<file path="config.mk">
export PLATFORM = asap7
export DESIGN_NAME = moto_ramp_seq
export DESIGN_NICKNAME = d
export VERILOG_FILES = /design/src/rtl/moto_ramp_seq_pkg.sv /design/src/rtl/moto_ramp_seq_key_debounce.sv /design/src/rtl/moto_ramp_seq.sv
export SDC_FILE = /design/constraint.sdc
export NUM_CORES = 1
export LEC_CHECK = 0
export BUFFER_PORTS_ARGS = -buffer_cell BUFx2_ASAP7_75t_R
export CAP_MARGIN = 20
export CORE_ASPECT_RATIO = 0.8
export CORE_MARGIN = 2
export CORE_UTILIZATION = 50
export CORNER = TC
export CTS_CLUSTER_DIAMETER = 30
export DETAILED_ROUTE_END_ITERATION = 6
export PLACE_DENSITY = 0.68
export REMOVE_ABC_BUFFERS = 1
export SLEW_MARGIN = 20
export SYNTH_ARGS = -nofsm -noshare
export SYNTH_HDL_FRONTEND = slang
export SYNTH_HIERARCHICAL = 1
export SYNTH_MINIMUM_KEEP_SIZE = 0
export SYNTH_SLANG_ARGS = --single-unit
export TNS_END_PERCENT = 20
</file>
<file path="constraint.sdc">
# times in ps, capacitances in fF
create_clock -name sys_clk -period 480 [get_ports sys_clk]
set_input_delay 96 -clock sys_clk [delete_from_list [all_inputs] [get_ports sys_clk]]
set_output_delay 96 -clock sys_clk [all_outputs]
set_load 3 [all_outputs]
</file>
<file path="src/rtl/moto_ramp_seq_pkg.sv">
// Shared definitions for the motor ramp sequencer: FSM states, key indices
// and default speed duties.
package moto_pkg;

  typedef enum logic [1:0] {
    ST_IDLE = 2'd0,
    ST_RUN  = 2'd1,
    ST_STOP = 2'd2,
    ST_DEAD = 2'd3
  } state_t;

  localparam int KEY_RUN = 0;
  localparam int KEY_REV = 1;
  localparam int KEY_SP0 = 2;
  localparam int KEY_SP1 = 3;

  localparam logic [7:0] DEF_SPD0_DUTY = 8'd96;
  localparam logic [7:0] DEF_SPD1_DUTY = 8'd192;

endpackage

</file>
<file path="src/rtl/moto_ramp_seq_key_debounce.sv">
// One active-low key: 2-FF synchroniser followed by a stable-run counter.
// The output only follows the input after DEB_CYC consecutive differing samples.
module key_debounce #(
  parameter logic [19:0] DEB_CYC = 20'd500000
) (
  input  logic sys_clk,
  input  logic sys_rst_n,
  input  logic key_raw,
  output logic key_deb
);

  logic        sync1_reg;
  logic        sync2_reg;
  logic        deb_reg;
  logic [19:0] cnt_reg;

  // Keys idle high, so every stage resets to the released level.
  always_ff @(posedge sys_clk or negedge sys_rst_n) begin
    if (!sys_rst_n) begin
      sync1_reg <= 1'b1;
      sync2_reg <= 1'b1;
      deb_reg   <= 1'b1;
      cnt_reg   <= '0;
    end else begin
      sync1_reg <= key_raw;
      sync2_reg <= sync1_reg;
      if (sync2_reg == deb_reg) begin
        cnt_reg <= '0;
      end else if (cnt_reg == DEB_CYC - 20'd1) begin
        deb_reg <= sync2_reg;
        cnt_reg <= '0;
      end else begin
        cnt_reg <= cnt_reg + 20'd1;
      end
    end
  end

  assign key_deb = deb_reg;

endmodule

</file>
<file path="src/rtl/moto_ramp_seq.sv">
// Key-driven motor command sequencer: debounced keys select speed/direction,
// duty slews one LSB per ramp tick, reversals and stops go through ramp-down + dead time.
module moto_ramp_seq
  import moto_pkg::*;
#(
  parameter int          DUTY_W    = 8,
  parameter logic [DUTY_W-1:0] SPD0_DUTY = DEF_SPD0_DUTY,
  parameter logic [DUTY_W-1:0] SPD1_DUTY = DEF_SPD1_DUTY,
  parameter logic [15:0] RAMP_DIV  = 16'd50000,
  parameter logic [15:0] DEAD_CYC  = 16'd25000,
  parameter logic [19:0] DEB_CYC   = 20'd500000
) (
  input  logic              sys_clk,
  input  logic              sys_rst_n,
  input  logic [3:0]        key,
  output logic              pwm_en,
  output logic              pwm_dir,
  output logic [DUTY_W-1:0] pwm_duty,
  output logic              busy,
  output logic [1:0]        state_o
);

  logic [3:0] key_deb;

  genvar gi;
  generate
    for (gi = 0; gi < 4; gi++) begin : g_deb
      key_debounce #(.DEB_CYC(DEB_CYC)) u_deb (
        .sys_clk  (sys_clk),
        .sys_rst_n(sys_rst_n),
        .key_raw  (key[gi]),
        .key_deb  (key_deb[gi])
      );
    end
  endgenerate

  logic run_req, rev_req, sp0, sp1;
  assign run_req = ~key_deb[KEY_RUN];
  assign rev_req = ~key_deb[KEY_REV];
  assign sp0     = ~key_deb[KEY_SP0];
  assign sp1     = ~key_deb[KEY_SP1];

  logic [DUTY_W-1:0] target;
  always_comb begin
    target = '0;
    if (sp0 && sp1)  target = {DUTY_W{1'b1}};
    else if (sp0)    target = SPD0_DUTY;
    else if (sp1)    target = SPD1_DUTY;
  end

  state_t            state_reg;
  logic              en_reg;
  logic              dir_reg;
  logic [DUTY_W-1:0] duty_reg;
  logic [15:0]       presc_reg;
  logic [15:0]       dead_reg;
  logic              tick;

  assign tick = ((state_reg == ST_RUN) || (state_reg == ST_STOP)) &&
                (presc_reg == RAMP_DIV - 16'd1);

  always_ff @(posedge sys_clk or negedge sys_rst_n) begin
    if (!sys_rst_n) begin
      state_reg <= ST_IDLE;
      en_reg    <= 1'b0;
      dir_reg   <= 1'b0;
      duty_reg  <= '0;
      presc_reg <= '0;
      dead_reg  <= '0;
    end else begin
      case (state_reg)
        ST_IDLE: begin
          presc_reg <= '0;
          if (run_req) begin
            dir_reg   <= rev_req;
            en_reg    <= 1'b1;
            state_reg <= ST_RUN;
          end
        end
        ST_RUN: begin
          presc_reg <= tick ? 16'd0 : presc_reg + 16'd1;
          // A stop or reversal request wins over a coincident tick.
          if (!run_req || (rev_req != dir_reg)) begin
            state_reg <= ST_STOP;
          end else if (tick) begin
            if (duty_reg < target)      duty_reg <= duty_reg + 1'b1;
            else if (duty_reg > target) duty_reg <= duty_reg - 1'b1;
          end
        end
        ST_STOP: begin
          if (duty_reg == '0) begin
            en_reg    <= 1'b0;
            presc_reg <= '0;
            dead_reg  <= '0;
            state_reg <= ST_DEAD;
          end else begin
            presc_reg <= tick ? 16'd0 : presc_reg + 16'd1;
            if (tick) duty_reg <= duty_reg - 1'b1;
          end
        end
        ST_DEAD: begin
          presc_reg <= '0;
          if (dead_reg == DEAD_CYC - 16'd1) begin
            dead_reg <= '0;
            if (run_req) begin
              dir_reg   <= rev_req;
              en_reg    <= 1'b1;
              state_reg <= ST_RUN;
            end else begin
              state_reg <= ST_IDLE;
            end
          end else begin
            dead_reg <= dead_reg + 16'd1;
          end
        end
        default: state_reg <= ST_IDLE;
      endcase
    end
  end

  assign pwm_en   = en_reg;
  assign pwm_dir  = dir_reg;
  assign pwm_duty = duty_reg;
  assign busy     = (state_reg != ST_IDLE);
  assign state_o  = state_reg;

endmodule

</file>
<file path="asap7_excerpts/config.mk">
# Excerpt of asap7/config.mk
# The design's config.mk overrides what is set with ?=.
export DONT_USE_CELLS          = *x1p*_ASAP7* *xp*_ASAP7*
export DONT_USE_CELLS          += SDF* ICG*
export PLACE_DENSITY ?= 0.60
export MIN_ROUTING_LAYER       ?= M2
export MIN_CLK_ROUTING_LAYER   ?= M4
export MAX_ROUTING_LAYER       ?= M7
</file>
<file path="asap7_excerpts/tech.lef">
# Excerpt of asap7/lef/asap7_tech_1x_201209.lef
LAYER M2
  TYPE ROUTING ;
  DIRECTION HORIZONTAL ;
  WIDTH 0.018 ;
  PITCH 0.045 0.036 ;
END M2
LAYER M3
  TYPE ROUTING ;
  DIRECTION VERTICAL ;
  PITCH 0.036 ;
  WIDTH 0.018 ;
END M3
LAYER M4
  TYPE ROUTING ;
  DIRECTION HORIZONTAL ;
  PITCH 0.048 ;
  WIDTH 0.024 ;
END M4
LAYER M5
  TYPE ROUTING ;
  DIRECTION VERTICAL ;
  PITCH 0.048 ;
  WIDTH 0.024 ;
END M5
LAYER M6
  TYPE ROUTING ;
  DIRECTION HORIZONTAL ;
  PITCH 0.064 ;
  WIDTH 0.032 ;
END M6
LAYER M7
  TYPE ROUTING ;
  DIRECTION VERTICAL ;
  PITCH 0.064 ;
  WIDTH 0.032 ;
  TYPE ROUTING ;
  DIRECTION VERTICAL ;
END M7
# Excerpt of asap7/lef/asap7sc7p5t_28_R_1x_220121a.lef
SITE asap7sc7p5t
  CLASS CORE ;
  SIZE 0.054 BY 0.270 ;
END asap7sc7p5t
</file>
<file path="asap7_excerpts/setRC.tcl">
# Excerpt of asap7/setRC.tcl
# kohm/um and fF/um, for estimates until the routed wires are extracted.
set_layer_rc -layer M2 -resistance 4.62311E-02 -capacitance 1.84542E-01
set_layer_rc -layer M3 -resistance 3.63251E-02 -capacitance 1.53955E-01
set_layer_rc -layer M4 -resistance 2.03083E-02 -capacitance 1.89434E-01
set_layer_rc -layer M5 -resistance 1.93005E-02 -capacitance 1.71593E-01
set_layer_rc -layer M6 -resistance 1.18619E-02 -capacitance 1.76146E-01
set_layer_rc -layer M7 -resistance 1.25311E-02 -capacitance 1.47030E-01
set_wire_rc -signal -resistance 3.23151E-02 -capacitance 1.73323E-01
set_wire_rc -clock -resistance 5.13971E-02 -capacitance 1.44549E-01
</file>
<file path="asap7_excerpts/cells.lib">
/* Excerpt of the cell library that the flow read, with its values unchanged. It holds, for a
   selection of cell families, the type with the most instances after synthesis of the first run. It
   also covers part of the worst setup path after synthesis of the first run. Some of that path's
   arcs have their delay table, with only the index points near the path's slews and loads. Where
   several tables fit an arc's edges, the slowest sets its delay; tables that set no delay on this
   path are left out. Further tables are examples, with their first few index points only. All files
   have the units and conditions of the first. Everything else is left out. */
/* asap7/lib/NLDM/asap7sc7p5t_INVBUF_RVT_TT_nldm_220122.lib.gz */
library (asap7sc7p5t_INVBUF_RVT_TT_nldm_211120) {
  delay_model : table_lookup;
  capacitive_load_unit (1,ff);
  leakage_power_unit : "1pW";
  time_unit : "1ps";
  voltage_unit : "1V";
  input_threshold_pct_fall : 50;
  input_threshold_pct_rise : 50;
  nom_temperature : 25;
  nom_voltage : 0.7;
  output_threshold_pct_fall : 50;
  output_threshold_pct_rise : 50;
  slew_lower_threshold_pct_fall : 10;
  slew_lower_threshold_pct_rise : 10;
  slew_upper_threshold_pct_fall : 90;
  slew_upper_threshold_pct_rise : 90;
  operating_conditions (PVT_0P7V_25C) {
    process : 1;
    temperature : 25;
    voltage : 0.7;
  }
  cell (INVx1_ASAP7_75t_R) {
    area : 0.04374;
    leakage_power () {
      value : 51.1588;
    }
    pin (Y) {
      direction : output;
      function : "!A";
    }
    pin (A) {
      direction : input;
      capacitance : 0.619928;
    }
  }
}
/* asap7/lib/NLDM/asap7sc7p5t_SEQ_RVT_TT_nldm_220123.lib */
library (asap7sc7p5t_SEQ_RVT_TT_nldm_220123) {
  lu_table_template (delay_template_7x7) {
    variable_1 : input_net_transition;
    variable_2 : total_output_net_capacitance;
  }
  power_lut_template (passive_power_template_7x1) {
    variable_1 : input_transition_time;
  }
  cell (DFFASRHQNx1_ASAP7_75t_R) {
    area : 0.37908;
    leakage_power () {
      value : 288.555;
    }
    pin (QN) {
      direction : output;
      function : "IQN";
      timing () {
        related_pin : "CLK";
        timing_sense : non_unate;
        timing_type : rising_edge;
        cell_fall (delay_template_7x7) {
          index_1 ("5, 10");
          index_2 ("1.44, 2.88, 5.76");
          values ( \
            "58.133, 67.2161, 80.6453", \
            "59.8579, 68.9454, 82.3745" \
          );
        }
      }
    }
    pin (CLK) {
      direction : input;
      capacitance : 0.462899;
      internal_power () {
        when : "(!D * !RESETN * !SETN * !QN)";
        rise_power (passive_power_template_7x1) {
          index_1 ("5, 10");
          values ( \
            "0.267014, 0.264108" \
          );
        }
      }
    }
    pin (D) {
      direction : input;
      capacitance : 0.561679;
    }
    pin (RESETN) {
      direction : input;
      capacitance : 0.73979;
    }
    pin (SETN) {
      direction : input;
      capacitance : 1.07945;
    }
    ff (IQN,IQNN) {
      clear : "!SETN";
      clocked_on : "CLK";
      next_state : "!D";
      preset : "!RESETN";
    }
  }
}
/* asap7/lib/NLDM/asap7sc7p5t_SIMPLE_RVT_TT_nldm_211120.lib.gz */
library (asap7sc7p5t_SIMPLE_RVT_TT_nldm_211120) {
  lu_table_template (delay_template_7x7_x1) {
    variable_1 : input_net_transition;
    variable_2 : total_output_net_capacitance;
  }
  cell (AND2x2_ASAP7_75t_R) {
    area : 0.08748;
    pin (Y) {
      direction : output;
      function : "(A * B)";
      timing () {
        related_pin : "B";
        timing_sense : positive_unate;
        timing_type : combinational;
        cell_rise (delay_template_7x7_x1) {
          index_1 ("5, 10");
          index_2 ("1.44, 2.88");
          values ( \
            "19.3874, 22.9997", \
            "21.042, 24.6474" \
          );
        }
      }
    }
    pin (A) {
      direction : input;
      capacitance : 0.483326;
    }
    pin (B) {
      direction : input;
      capacitance : 0.526322;
    }
  }
  cell (AND3x1_ASAP7_75t_R) {
    area : 0.08748;
    leakage_power () {
      value : 100.76;
    }
    pin (Y) {
      direction : output;
      function : "(A * B * C)";
    }
    pin (A) {
      direction : input;
      capacitance : 0.589755;
    }
    pin (B) {
      direction : input;
      capacitance : 0.553015;
    }
    pin (C) {
      direction : input;
      capacitance : 0.55229;
    }
  }
  cell (OR4x1_ASAP7_75t_R) {
    area : 0.10206;
    pin (Y) {
      direction : output;
      function : "(A) + (B) + (C) + (D)";
      timing () {
        related_pin : "D";
        timing_sense : positive_unate;
        timing_type : combinational;
        cell_fall (delay_template_7x7_x1) {
          index_1 ("10, 20, 40, 80");
          index_2 ("0.72, 1.44, 2.88, 5.76");
          values ( \
            "37.6846, 41.7428, 48.3407, 59.393", \
            "39.549, 43.6281, 50.2253, 61.2706", \
            "42.9612, 47.0284, 53.5922, 64.6341", \
            "47.8582, 52.0525, 58.8766, 70.0989" \
          );
        }
      }
    }
    pin (A) {
      direction : input;
      capacitance : 0.596175;
    }
    pin (B) {
      direction : input;
      capacitance : 0.551855;
    }
    pin (C) {
      direction : input;
      capacitance : 0.547777;
    }
    pin (D) {
      direction : input;
      capacitance : 0.567232;
    }
  }
  cell (XOR2x2_ASAP7_75t_R) {
    area : 0.16038;
    pin (Y) {
      direction : output;
      function : "(A * !B) + (!A * B)";
      timing () {
        related_pin : "B";
        timing_sense : negative_unate;
        timing_type : combinational;
        when : "A";
        cell_rise (delay_template_7x7_x1) {
          index_1 ("10, 20");
          index_2 ("1.44, 2.88");
          values ( \
            "34.2749, 38.0655", \
            "37.7394, 41.5295" \
          );
        }
      }
    }
    pin (A) {
      direction : input;
      capacitance : 0.920837;
    }
    pin (B) {
      direction : input;
      capacitance : 0.972031;
    }
  }
}
</file>
After elaboration in Yosys (flattened, before gate mapping)
Cells that the tools add are included.
{ "word_totals": {"out_inout_bits": 13, "regBits": 136, "input_bits": 6, "word_cells": 120} }
{ "op_classes": {"n_addsub": 8, "bitwise": 7, "n_reduce_logical": 21, "n_eq_ne": 23, "mux": 37, "n_lt_le_gt_ge": 2} }
{ "ops": {"columns": ["operator", "n"], "rows": [
  ["20-bit two-way mux", 8],
  ["20-bit by 1-bit adder with 20-bit output, second input constant", 4],
  ["20-bit by 19-bit equality test with 1-bit output, second input constant", 4],
  ["8-bit two-way mux", 9],
  ["16-bit two-way mux", 4],
  ["16-bit case mux with 3 select lines", 1],
  ["16-bit by 1-bit adder with 16-bit output, second input constant", 2],
  ["16-bit case mux with 2 select lines", 1],
  ["16-bit by 15-bit equality test with 1-bit output, second input constant", 1],
  ["16-bit equality test, second input constant", 1],
  ["8-bit case mux with 2 select lines", 1],
  ["2-bit != test, second input constant", 6],
  ["2-bit AND reduction", 6],
  ["8-bit by 1-bit adder with 8-bit output, second input constant", 1],
  ["8-bit greater-than comparator", 1],
  ["8-bit logical NOT", 1],
  ["8-bit less-than comparator", 1],
  ["2-bit two-way mux", 4],
  ["2-bit case mux with 4 select lines", 1],
  ["2-bit nonzero test", 4],
  ["8-bit by 1-bit subtractor with 8-bit output, second input constant", 1],
  ["1-bit inverter", 7],
  ["1-bit two-way mux", 6],
  ["6-bit AND reduction", 1],
  ["other kinds (15)", 22]
]} }

Logic depth before layout (Yosys ltp)
Gate-level depths: netlist of the first run.
{ "logic_depth": {"depth_word": 9, "depth_mapped": 9} }

Cells and area by module
The synthesis of the first run kept the hierarchy.
{ "by_module_without_submodules": {"columns": ["module", "cells_each", "instances", "area_per_inst_um2", "seq_area_each_um2"], "rows": [
  ["key_debounce", 104, 4, 16.607, 8.719],
  ["moto_ramp_seq", 301, 1, 41.495, 16.680]
]} }

Worst setup path before layout of the first run
OpenSTA, ideal clock, no wires.
{ "synth_timing": {"path_kind": "reg-to-reg", "startpoint": "register presc_reg[1]", "endpoint": "register presc_reg[13]", "t_arrival_ps": 329.2, "setup_ps": 18.8, "setup_slack_ps": 132.1, "path_buffers": 0, "required_time_ps": 461.2, "period_less_slack_ps": 347.9, "path_stages_with_launch": 7, "path_cell_list": "DFFASRHQNx1 > OR5x1 > OR5x1 > OR4x1 > OR2x2 > XOR2x2 > AND2x2"} }
{ "synth_via": {"elab_chain_len": 5, "word_cells_on_any_way": 6, "classes_between": "add/sub (1); eq/ne (1); mux (3); reduce/logical (1)"} }
{ "synth_lines": {"columns": ["item", "line_no", "text"], "rows": [
  ["start, declared", "moto_ramp_seq.sv:55", "logic [15:0] presc_reg;"],
  ["start signal, assigned", "moto_ramp_seq.sv:81", "presc_reg <= tick ? 16'd0 : presc_reg + 16'd1;"],
  ["start signal, assigned", "moto_ramp_seq.sv:97", "presc_reg <= tick ? 16'd0 : presc_reg + 16'd1;"],
  ["branches (longest 2 deep; another with 16-bit by 1-bit adder with 16-bit output)", null, null],
  ["16-bit two-way mux *", "moto_ramp_seq.sv:81, moto_ramp_seq.sv:97", null],
  ["16-bit two-way mux", "moto_ramp_seq.sv:91", "if (duty_reg == '0) begin"],
  ["16-bit case mux with 3 select lines *", "moto_ramp_seq.sv:71", "case (state_reg)"]
]} }
Every way passes the cells marked *.
A chain may end at the register's enable or synchronous reset.

Final worst setup path of the first run
{ "layout_timing": {"startpoint": "register presc_reg[0]", "endpoint": "register presc_reg[15]"} }
The elaborated chain is that of the path after synthesis.

Use of the excerpt's cells after synthesis of the first run
{ "synth_cells_by_type": {"columns": ["lib_cell", "n", "total_area_um2"], "rows": [
  ["DFFASRHQNx1", 136, 51.555],
  ["AND3x1", 60, 5.249],
  ["INVx1", 58, 2.537],
  ["OR4x1", 38, 3.878],
  ["AND2x2", 27, 2.362],
  ["XOR2x2", 14, 2.245],
  ["other types (25)", 384, 40.095],
  ["total", 717, 107.921]
]} }

Cell delays on the worst setup path before layout of the first run
OpenSTA, ideal clock, no wires.
{ "synth_launch": {"path_kind": "reg-to-reg", "launch_clock_arrival_ps": 0.0} }
{ "synth_path_arcs": {"columns": ["lib_cell", "arc", "edges", "in_slew_ps", "output_load_fF", "arc_delay_ps", "t_out_ps"], "rows": [
  ["DFFASRHQNx1", "CLK to QN", "rise to fall", 0.0, 2.98, 65.9, 65.9],
  ["OR5x1", "E to Y", "fall to fall", 38.8, 3.11, 64.2, 130.1],
  ["OR5x1", "E to Y", "fall to fall", 33.2, 3.17, 63.6, 193.7],
  ["OR4x1", "D to Y", "fall to fall", 33.5, 2.62, 51.3, 245.0],
  ["OR2x2", "B to Y", "fall to fall", 27.3, 2.46, 31.9, 276.9],
  ["XOR2x2", "B to Y", "fall to rise", 15.1, 0.53, 33.6, 310.6],
  ["AND2x2", "B to Y", "rise to rise", 9.3, 0.56, 18.6, 329.2]
]} }
{ "synth_capture": {"t_arrival_ps": 329.2, "required_time_ps": 461.2, "setup_slack_ps": 132.1} }

==> summary.md, run 1 <==
| Metric | Value |
|---|---|
| Num CTS Buffers | `17` |
| Mapped Area | `between 100 and 150 um^2` |
| Tot GR Track Use | `0.06458` |
| TritonCTS clock tree | `done` |
| Total number of H-tree levels | `4` |
| CTS root buffer | `BUFx4` |
| Number of hold buffers added after cts | `0` |
| Largest register FFs | `80` |
| Vias in the first global route | `6,455` |
| Row count | `48` |
| Ports | `19` |
| Setup Skew | `roughly 7 ps` |
| Worst Path Arrival | `about 440 ps` |
| P per Cell Area | `roughly 4600 mW/mm^2` |
| Drt drc | `0` |
| R2R depth | `6` |
| #FFs+latches synth | `136` |
| Max rail drop VDD | `between 3000 and 4000 uV` |
| Avg WL per Cell | `1.907 um` |
| Endpoint class of the critical path | `flop` |
| Die height | `17.14 um` |
| Leakage power | `approximately 0.087 uW` |
| Total Wirelength | `~1800 um` |
| Vias/cell | `between 7 and 8` |
| Slew Limit Headroom | `0.3150` |
| First-pass GRT wire length | `3075 um` |
| Tmin final | `about 370 ps` |
| Ant diodes | `0` |
| Hold Path Sink | `g_deb[2].u_deb/sync1_reg` |
| R2R Setup Slk | `roughly 110 ps` |
| Worst path required time | `about 540 ps` |
| Initial Utilization | `0.5089` |
| Hold path start | `key[2]` |
| Final TNS setup | `0 ps` |
| WHS Path Cells | `1` |
| Clk slew on worst S/H paths | `about 16 ps` |
| P&R area growth vs syn | `12.02%` |
| Post-route setup slack | `between 100 and 150 ps` |
| Slew Limit Fails | `0` |
| Syn Inst Count | `roughly 720` |
| Die X-Extent | `roughly 20 um` |
| Die Footprint | `roughly 350 um^2` |
| Critical path class | `reg -> reg` |
| HP Class | `in -> reg` |
| Detailed placer's ending HPWL | `about 1300 um` |
| Synth Warn # | `36` |
| Fmax | `between 2 and 3 GHz` |
| Seq/Total Area, Yosys | `0.4777` |
| RSZ-0062 raised after global routing | `false` |
| Reg2reg start | `presc_reg[0]` |
| Outcome | `finished, final reports clean` |
| Core outline area | `between 200 and 250 um^2` |
| Pre-CTS setup slack | `113.8 ps` |
| Max FO, Critical Path | `5` |
| Worst reg2reg path endpoint | `presc_reg[15]` |
| Share of layout cells above drive strength 1 | `0.2207` |
| Max-cap violations | `0` |
| Clock Path Buffers | `2` |
| Avg Cell Area, Syn | `0.1505 um^2` |
| Nets@finish | `around 860` |
| DR iter-0 viols | `about 250` |
| Placed cell areas | `between 100 and 150 um^2` |
| Cts repair resizes | `0` |
| Post-synth cell types | `31` |
| Final setup fails | `0` |
| Largest net degree at the start of global routing | `70` |
| DRT antenna net count | `0` |
| Drt first pass iters | `3` |
| Routability cong. | `0.5378` |
| Hold Fails Final Rpt | `0` |
| CTS Sinks | `roughly 140` |
| Worst setup SP type | `flop` |
| Final cycle utilization of the critical path | `0.7721` |
| GRT overflow | `0` |
| Layout Cell Area excl Fill | `120.9 um^2` |
| Worst Tran Pin Value | `219.2 ps` |
| Worst skew pair latency | `about 86 ps` |
| Post CTS Setup Buffer Count | `0` |
| Via total after detailed routing | `between 7,000 and 8,000` |
| PortBufs | `18` |
## cell families after synthesis
group	synth area share
other	0.002026
xor gates and xnor gates	0.04175
AOI/OAI and AO/OA	0.1712
buffers and inverters	0.04499
DFF	0.4777
and+or+nand+nor	0.2624
## layout by cell type, fill, tap and decap left out, types with 2 or more instances in the layout
cell type    Yosys  layout
OR2x2           25      25
TIEHIx1          5     136
BUFx3            4       4
AND3x1          60      60
OA21x2          26      26
NAND2x1         54      54
AOI21x1          9       9
AO32x1           3       3
INVx1           58      58
OR3x1           35      35
OA211x2         25      25
XOR2x2          14      14
AND5x1           5       5
NOR3x1           8       8
AND2x2          27      27
INVx3            0       5
NOR2x1          15      15
OR5x1           21      21
BUFx8            0       3
AND4x1          12      12
XNOR2x2         13      13
OR4x1           38      38
OA31x2           5       5
OAI21x1         53      53
BUFx10           0      18
INVx5            0       2
AO31x2           4       4
BUFx2           27      17
AO221x1          2       2
AO21x1          29      29
BUFx4            0       2
DFFASRHQNx1    136     136
## synthesized netlist by cell type, drive strengths merged
cell / count / area, um^2
OA31: 5 / 1.094
AO221: 2 / 0.2916
OR5: 21 / 2.449
BUF: 31 / 2.318
AND4: 12 / 1.225
OAI21: 53 / 6.182
AOI21: 9 / 1.050
AND3: 60 / 5.249
INV: 58 / 2.537
OA21: 26 / 2.654
AOI22: 1 / 0.1458
NAND2: 54 / 4.724
OAI22: 1 / 0.1458
DFFASRHQN: 136 / 51.55
XNOR2: 14 / 2.260
AO32: 3 / 0.3499
AO21: 29 / 2.537
NOR3: 8 / 1.283
OR2: 25 / 2.187
AND2: 27 / 2.362
OR3: 35 / 3.062
NOR2: 15 / 1.312
TIEHI: 5 / 0.2187
AO31: 4 / 0.9331
XOR2: 14 / 2.245
OR4: 38 / 3.878
OA211: 25 / 2.916
AND5: 5 / 0.5832
AOI211: 1 / 0.1750
## report_power, final
part	total [uW]	internal, uW	switching [uW]
sequential	202	197	4.49
clock	330	192	138
combinational	26.9	7.10	19.7
## worst max-delay path: stages (launching register included)
cell and delay, ps:
DFFASRHQNx1 77, OR5x1 65, OR5x1 67, OR4x1 55, OR4x1 50, XNOR2x1 15, AND2x2 21
## layout make-up
type                       instances  area (um^2)
tap                               96        2.799
clock buffer                      22        4.301
tie                              136        5.949
fill                            1076        91.15
timing repair buffer              22        1.691
multi-input combinational        487        51.29
clock inverter                     9       0.7727
sequential                       136        51.55
inverter                          58        2.537
## worst max path at each step
| stage | from | cells after the start | slack [ps] | end |
|---|---|---|---|---|
| final | presc_reg[0] | 6 | 109 | presc_reg[15] |
| after global routing | presc_reg[0] | 6 | 100 | presc_reg[15] |
| after CTS | presc_reg[0] | 6 | 110 | presc_reg[15] |
| after detailed placement | presc_reg[0] | 6 | 114 | presc_reg[13] |
| after global placement | presc_reg[1] | 6 | 124 | presc_reg[13] |
| after floorplan | presc_reg[1] | 6 | 132 | presc_reg[13] |
## routing by layer
layer	up-vias	GRT usage	routed length (um)
M7	-	0	0
M6	0	0	0
M5	0	0.01440	26
M4	26	0.01727	125
M3	309	0.1284	955
M2	4126	0.1549	735
M1	2698	-	-
## metrics by stage
stage	hold slack (ps)	power, uW	instances	utilization
2_1_floorplan	46.63	223.1	817	-
3_3_place_gp	47.37	232.9	935	0.5462
3_5_place_dp	47.27	233.1	935	0.5462
4_1_cts	10.04	561.9	966	0.5701
5_1_grt	4.668	575.9	966	0.5701
6_report	9.993	558.7	966	0.5701
Power figures use the tool's default switching activity.
==> run 2, diff against run 1 <==
- clock period: 480 -> 370 ps (I/O delays scaled with it)
==> run 2 against run 1 <==
Cell area increased by 1.1%. Critical endpoint is now pwm_duty[5]. Power increased by 30%. Largest power group unchanged. Fmax increased by 4.3%. Cell count increased by 1.8%. Clock-buffer cell count increased by 5. Non-clock buffer count increased by 16. Critical path type unchanged. Sequential cell count unchanged. Combinational power increased by 34%. First-iteration DRC count decreased by 39%. Hold slack got worse by 2.5 ps. Via count increased by 1.4%.
==> summary.md, run 2 (synthesized netlist as in run 1, its figures left out) <==
| Metric | Value |
|---|---|
| Share of layout cells above drive strength 1 | `0.2356 (was 0.2207)` |
| Tmin final | `355.4 ps (was 370.6 ps)` |
| Die height | `17.14 um (unchanged)` |
| Ant diodes | `0 (unchanged)` |
| CTS root buffer | `BUFx4 (unchanged)` |
| Outcome | `finished, final reports clean (unchanged)` |
| Vias in the first global route | `6,504 (was 6,455)` |
| Routability cong. | `0.5529 (was 0.5378)` |
| Final setup fails | `0 (unchanged)` |
| Via total after detailed routing | `7,261 (was 7,159)` |
| Worst skew pair latency | `84 ps (was 86 ps)` |
| Worst Tran Pin Value | `155.1 ps (was 219.2 ps)` |
| Clock power frac | `0.590 (was 0.591)` |
| Num CTS Buffers | `17 (unchanged)` |
| Commonest non-fill, non-tap cells in the layout | `DFFASRHQNx1, TIEHIx1, AND3x1 (unchanged)` |
| Drt drc | `0 (unchanged)` |
| Flop pwr share | `0.361 (about the same)` |
| Cts repair resizes | `0 (unchanged)` |
| Ports | `19 (unchanged)` |
| Worst path required time | `432 ps (was 544 ps)` |
| Core outline area | `212.1 um^2 (unchanged)` |
| Total Wirelength | `1848 um (was 1842 um)` |
| Hold Fails Final Rpt | `0 (unchanged)` |
| Finished Core Util | `0.5765 (was 0.5701)` |
| Avg WL per Cell | `1.880 um (was 1.907 um)` |
| Placed cell areas | `116.9 um^2 (was 115.8 um^2)` |
| Critical path class | `reg -> reg (unchanged)` |
| Sum of buffers and inverters on the critical path | `1 (was 0)` |
| Crit-path max cell delay | `66 ps (was 77 ps)` |
| Slew Limit Fails | `0 (unchanged)` |
| Row count | `48 (unchanged)` |
| Clock Path Buffers | `2 (unchanged)` |
| First-pass GRT wire length | `3092 um (was 3075 um)` |
| HP Class | `in -> reg (unchanged)` |
| P&R area growth vs syn | `13.28% (was 12.02%)` |
| GRT overflow | `0 (unchanged)` |
| Pre-CTS setup slack | `21.74 ps (was 113.8 ps)` |
| PortBufs | `18 (unchanged)` |
| Cell-internal power | `525.1 uW (was 396.9 uW)` |
| Die Footprint | `350.1 um^2 (unchanged)` |
| Layout Cell Area excl Fill | `122.3 um^2 (was 120.9 um^2)` |
| Initial Utilization | `0.5089 (unchanged)` |
| Clk slew on worst S/H paths | `15 ps (was 16 ps)` |
| Delay-heaviest family, CP | `simple AND/OR/NAND/NOR gates (unchanged)` |
| Worst Path Arrival | `417 ps (was 435 ps)` |
| Max FO, Critical Path | `9 (was 5)` |
| Slowest cell on crit path | `DFFASRHQNx1 (unchanged)` |
| Post CTS Setup Buffer Count | `0 (unchanged)` |
| Switch share | `0.2771 (was 0.2895)` |
| RSZ-0062 raised after global routing | `false (unchanged)` |
| Drt first pass iters | `2 (was 3)` |
| DR iter-0 viols | `149 (was 245)` |
| Die X-Extent | `20.43 um (unchanged)` |
| P per Cell Area | `5943 mW/mm^2 (was 4621 mW/mm^2)` |
| Number of hold buffers added after cts | `4 (was 0)` |
| Sw Pwr | `201.3 uW (was 161.7 uW)` |
| Leakage power | `0.08978 uW (was 0.08739 uW)` |
| Largest register FFs | `80 (unchanged)` |
| Slew Limit Headroom | `0.5152 (was 0.3150)` |
| Dpl cells | `947 (was 935)` |
| Final cycle utilization of the critical path | `0.9605 (was 0.7721)` |
| Total number of H-tree levels | `4 (unchanged)` |
| Endpoint class of the critical path | `flop (unchanged)` |
| Final TNS setup | `0 ps (unchanged)` |
| DRT antenna net count | `0 (unchanged)` |
| Tot GR Track Use | `0.06416 (was 0.06458)` |
| Routed wl M3 | `962 um (was 955 um)` |
| Detailed placer's ending HPWL | `1337 um (about the same)` |
| Crit-path cells | `INVx1 -> OR5x1 -> OR4x1 -> AO32x1 -> OA21x2 -> XNOR2x2 (was OR5x1 -> OR5x1 -> OR4x1 -> OR4x1 -> XNOR2x1 -> AND2x2)` |
| Fmax | `2.814 GHz (was 2.698 GHz)` |
| Non-filler cells, final | `983 (was 966)` |
| Wire length on M2 | `732 um (was 735 um)` |
| Routed M4 length | `129 um (was 125 um)` |
| CTS Sinks | `136 (unchanged)` |
| Max rail drop VDD | `3789 uV (was 3479 uV)` |
| Setup Skew | `6.090 ps (was 7.173 ps)` |
| Largest net degree at the start of global routing | `52 (was 70)` |
| Post-route setup slack | `14.60 ps (was 109.4 ps)` |
| Logic pwr share | `0.050 (was 0.048)` |
| Vias/cell | `7.387 (was 7.411)` |
| Max-cap violations | `0 (unchanged)` |
| Worst setup SP type | `flop (unchanged)` |
| TritonCTS clock tree | `done (unchanged)` |
| Nets@finish | `880 (was 864)` |
==> run 2: path summary, 6_finish.rpt <==
path | startpoint | end | slack [ps] | cells after the start
setup / recovery | g_deb[3].u_deb/key_deb | pwm_duty[5] | 15 | 6
hold / removal | key[0] | g_deb[0].u_deb/sync1_reg | 8 | 2
setup reg to reg | g_deb[3].u_deb/key_deb | pwm_duty[5] | 15 | 6
hold reg to reg | g_deb[2].u_deb/sync1_reg | g_deb[2].u_deb/sync2_reg | 46 | 1
max in group asynchronous | sys_rst_n | g_deb[1].u_deb/cnt_reg[5] | 246 | 2
min in group asynchronous | sys_rst_n | pwm_dir | 8 | 1
==> run 2: layer usage <==
metal / vias up / share of wire / track usage
M2: 4156 / 0.40 / 0.1543
M4: 27 / 0.070 / 0.01738
M5: 0 / 0.013 / 0.01305
M6: 0 / 0 / 0
M1: 2732 / - / -
M3: 346 / 0.52 / 0.1280
M7: - / 0 / 0
==> run 2: worst reg2reg max path: stages, from the launching register on <==
cell and delay (ps):
DFFASRHQNx1 66, INVx1 34, OR5x1 61, OR4x1 55, AO32x1 58, OA21x2 32
XNOR2x2 28
==> run 2: stage by stage <==
stage / hold slack (ps) / total power, uW
2_1_floorplan: 46.63 / 289.4
3_3_place_gp: 47.39 / 302.7
3_5_place_dp: 47.23 / 303.0
4_1_cts: 5.415 / 731.4
5_1_grt: 1.855 / 749.1
6_report: 7.500 / 726.5
==> run 2: area by class of cell <==
class | count | area, um^2
flip-flops and latches | 136 | 51.55
repair buffers | 38 | 3.033
multi-input cells | 487 | 51.29
well taps | 96 | 2.799
tie cells | 136 | 5.949
fillers | 1060 | 89.80
inverters | 58 | 2.537
clock buffers | 27 | 4.695
clock inverters | 5 | 0.3937
==> run 2: power groups by stage <==
| stage | sequential, uW | combinational, uW | clock, uW |
|---|---|---|---|
| finish | 262 | 36.1 | 428 |
| global route | 262 | 39.1 | 448 |
| CTS | 262 | 35.9 | 433 |
| detailed placement | 268 | 35.0 | 0 |
| global placement | 268 | 34.8 | 0 |
| floorplan | 267 | 22.1 | 0 |
==> run 3, diff against run 2 <==
- CORE_ASPECT_RATIO: 0.8 -> 1.4
- CORE_UTILIZATION: 50 -> 40
- PLACE_DENSITY: 0.68 -> 0.57
==> run 3 against run 2 <==
Routed wire length increased by 5.4%. Sequential share of layout area decreased by 0.67 points. Via count decreased by 2.1%. Utilization decreased by 11 points. Cell count increased by 5.0%. Setup slack improved by 3.1 ps. First-iteration DRC count increased by 23%. Fmax increased by 0.88%. Critical path type unchanged. Largest power group unchanged. Highest routed layer is now M6.
==> summary.md, run 3 (synthesized netlist as in run 1, its figures left out) <==
| Metric | Value |
|---|---|
| Outcome | `finished, final reports clean (unchanged)` |
| Largest register FFs | `80 (unchanged)` |
| Fmax | `2.838 GHz (was 2.814 GHz)` |
| Ports | `19 (unchanged)` |
| Die Footprint | `419.1 um^2 (was 350.1 um^2)` |
| Ant diodes | `0 (unchanged)` |
| Cell-internal power | `541.9 uW (was 525.1 uW)` |
| Worst Path Arrival | `416 ps (was 417 ps)` |
| Post CTS Setup Buffer Count | `0 (unchanged)` |
| Initial Utilization | `0.4072 (was 0.5089)` |
| RSZ-0062 raised after global routing | `false (unchanged)` |
| Worst Tran Pin Value | `121.0 ps (was 155.1 ps)` |
| Flop pwr share | `0.352 (was 0.361)` |
| Endpoint class of the critical path | `flop (unchanged)` |
| Clk slew on worst S/H paths | `15 ps (about the same)` |
| Slew Limit Headroom | `0.6218 (was 0.5152)` |
| Hold Fails Final Rpt | `0 (unchanged)` |
| FILL cells | `1,341 (was 1,060)` |
| Final cycle utilization of the critical path | `0.9522 (was 0.9605)` |
| Die X-Extent | `17.88 um (was 20.43 um)` |
| Pre-CTS setup slack | `26.21 ps (was 21.74 ps)` |
| Core outline area | `265.0 um^2 (was 212.1 um^2)` |
| Commonest non-fill, non-tap cells in the layout | `DFFASRHQNx1, TIEHIx1, AND3x1 (unchanged)` |
| Max rail drop VDD | `3129 uV (was 3789 uV)` |
| Final setup fails | `0 (unchanged)` |
| Critical path class | `reg -> reg (unchanged)` |
| Hold WS | `7.411 ps (was 7.500 ps)` |
| Max-cap violations | `0 (unchanged)` |
| Logic pwr share | `0.049 (was 0.050)` |
| Setup Skew | `6.656 ps (was 6.090 ps)` |
| Cts repair resizes | `0 (unchanged)` |
| Tmin final | `352.3 ps (was 355.4 ps)` |
| GRT overflow | `0 (unchanged)` |
| CTS Sinks | `136 (unchanged)` |
| Worst skew pair latency | `86 ps (was 84 ps)` |
| Switch share | `0.2721 (was 0.2771)` |
| Share of layout cells above drive strength 1 | `0.2382 (was 0.2356)` |
| Routability cong. | `0.5541 (was 0.5529)` |
| CTS root buffer | `BUFx4 (unchanged)` |
| First-pass GRT wire length | `3228 um (was 3092 um)` |
| R2R Setup Slk | `18 ps (was 15 ps)` |
| Total number of H-tree levels | `4 (unchanged)` |
| P per Cell Area | `5994 mW/mm^2 (was 5943 mW/mm^2)` |
| Nets@finish | `883 (was 880)` |
| Total Wirelength | `1947 um (was 1848 um)` |
| Vias/cell | `6.889 (was 7.387)` |
| Tot GR Track Use | `0.05683 (was 0.06416)` |
| Non-filler cells, final | `1,032 (was 983)` |
| Row count | `71 (was 48)` |
| P&R area growth vs syn | `15.10% (was 13.28%)` |
| Die height | `23.44 um (was 17.14 um)` |
| HP Class | `in -> reg (unchanged)` |
| PortBufs | `18 (unchanged)` |
| Via total after detailed routing | `7,109 (was 7,261)` |
| Clock power frac | `0.599 (was 0.590)` |
| Worst setup SP type | `flop (unchanged)` |
| Sw Pwr | `202.6 uW (was 201.3 uW)` |
| Worst path required time | `434 ps (was 432 ps)` |
| Detailed placer's ending HPWL | `1413 um (was 1337 um)` |
| Vias in the first global route | `6,851 (was 6,504)` |
| Drt drc | `0 (unchanged)` |
| Slew Limit Fails | `0 (unchanged)` |
| DR iter-0 viols | `183 (was 149)` |
| DRT antenna net count | `0 (unchanged)` |
| Largest net degree at the start of global routing | `69 (was 52)` |
| Drt first pass iters | `4 (was 2)` |
| TritonCTS clock tree | `done (unchanged)` |
| Leakage power | `0.09111 uW (was 0.08978 uW)` |
| Final TNS setup | `0 ps (unchanged)` |
| Max FO, Critical Path | `9 (unchanged)` |
| Avg WL per Cell | `1.887 um (was 1.880 um)` |
| Clock Path Buffers | `2 (unchanged)` |
| Dpl cells | `993 (was 947)` |
| Num CTS Buffers | `17 (unchanged)` |
| Post-route setup slack | `17.70 ps (was 14.60 ps)` |
==> run 3: cell types whose count changed in the layout (fill, tap and decap cells not counted), sizes merged <==
cell	delta
INV	-1
BUF	+4
==> run 3: per-layer routing <==
layer / GRT usage / up-vias / wire (um)
M2: 0.1127 / 4132 / 700
M3: 0.1291 / 212 / 1106
M7: 0 / - / 0
M1: - / 2737 / -
M5: 0.01241 / 2 / 24
M4: 0.01951 / 26 / 112
M6: 0 / 0 / 2
==> run 3: power groups by stage <==
| stage | Clock, uW | Combinational (uW) | Sequential (uW) |
|---|---|---|---|
| after floorplan | 0 | 22.1 | 267 |
| after global placement | 0 | 34.6 | 268 |
| after detailed placement | 0 | 34.9 | 268 |
| after CTS | 453 | 36.0 | 262 |
| after global routing | 467 | 39.4 | 262 |
| final | 446 | 36.4 | 262 |
==> run 3: critical path, stage by stage, from the launching register on <==
cell,delay (ps)
DFFASRHQNx1,65
INVx1,33
OR5x1,60
OR4x1,54
AO32x1,57
OA21x2,31
XNOR2x2,28
==> run 3: path summary, 6_finish.rpt <==
path	end	from	cells past startpoint
max reg2reg	pwm_duty[6]	g_deb[3].u_deb/key_deb	6
max in group asynchronous	g_deb[1].u_deb/sync2_reg	sys_rst_n	3
min	g_deb[0].u_deb/sync1_reg	key[0]	2
min in group asynchronous	g_deb[1].u_deb/cnt_reg[17]	sys_rst_n	2
max	pwm_duty[6]	g_deb[3].u_deb/key_deb	6
min reg2reg	g_deb[2].u_deb/sync2_reg	g_deb[2].u_deb/sync1_reg	1
==> run 3: area by class of cell <==
| type | instances | area [um^2] | area share |
|---|---|---|---|
| Clock buffer | 28 | 5.001 | 0.04026 |
| Tie cell | 136 | 5.949 | 0.04789 |
| Timing Repair Buffer | 41 | 3.426 | 0.02758 |
| Tap cell | 142 | 4.141 | 0.03333 |
| Multi-Input combinational cell | 487 | 51.29 | 0.4129 |
| Sequential cell | 136 | 51.55 | 0.4150 |
| Clock inverter | 4 | 0.3208 | 0.002582 |
| Inverter | 58 | 2.537 | 0.02042 |
==> run 3: what timing repair did <==
item	CTS	global route
endpoints found under the setup margin	0	0
hold buffers	5	2
endpoints found under the hold margin	16	2
==> run 3: per-stage QoR <==
stage	utilization	instance area, um^2	total power [uW]
2_1_floorplan	-	111.3	289.4
3_3_place_gp	0.4467	118.4	302.5
3_5_place_dp	0.4467	118.4	302.9
4_1_cts	0.4682	124.1	751.0
5_1_grt	0.4688	124.2	768.9
6_report	0.4688	124.2	744.6
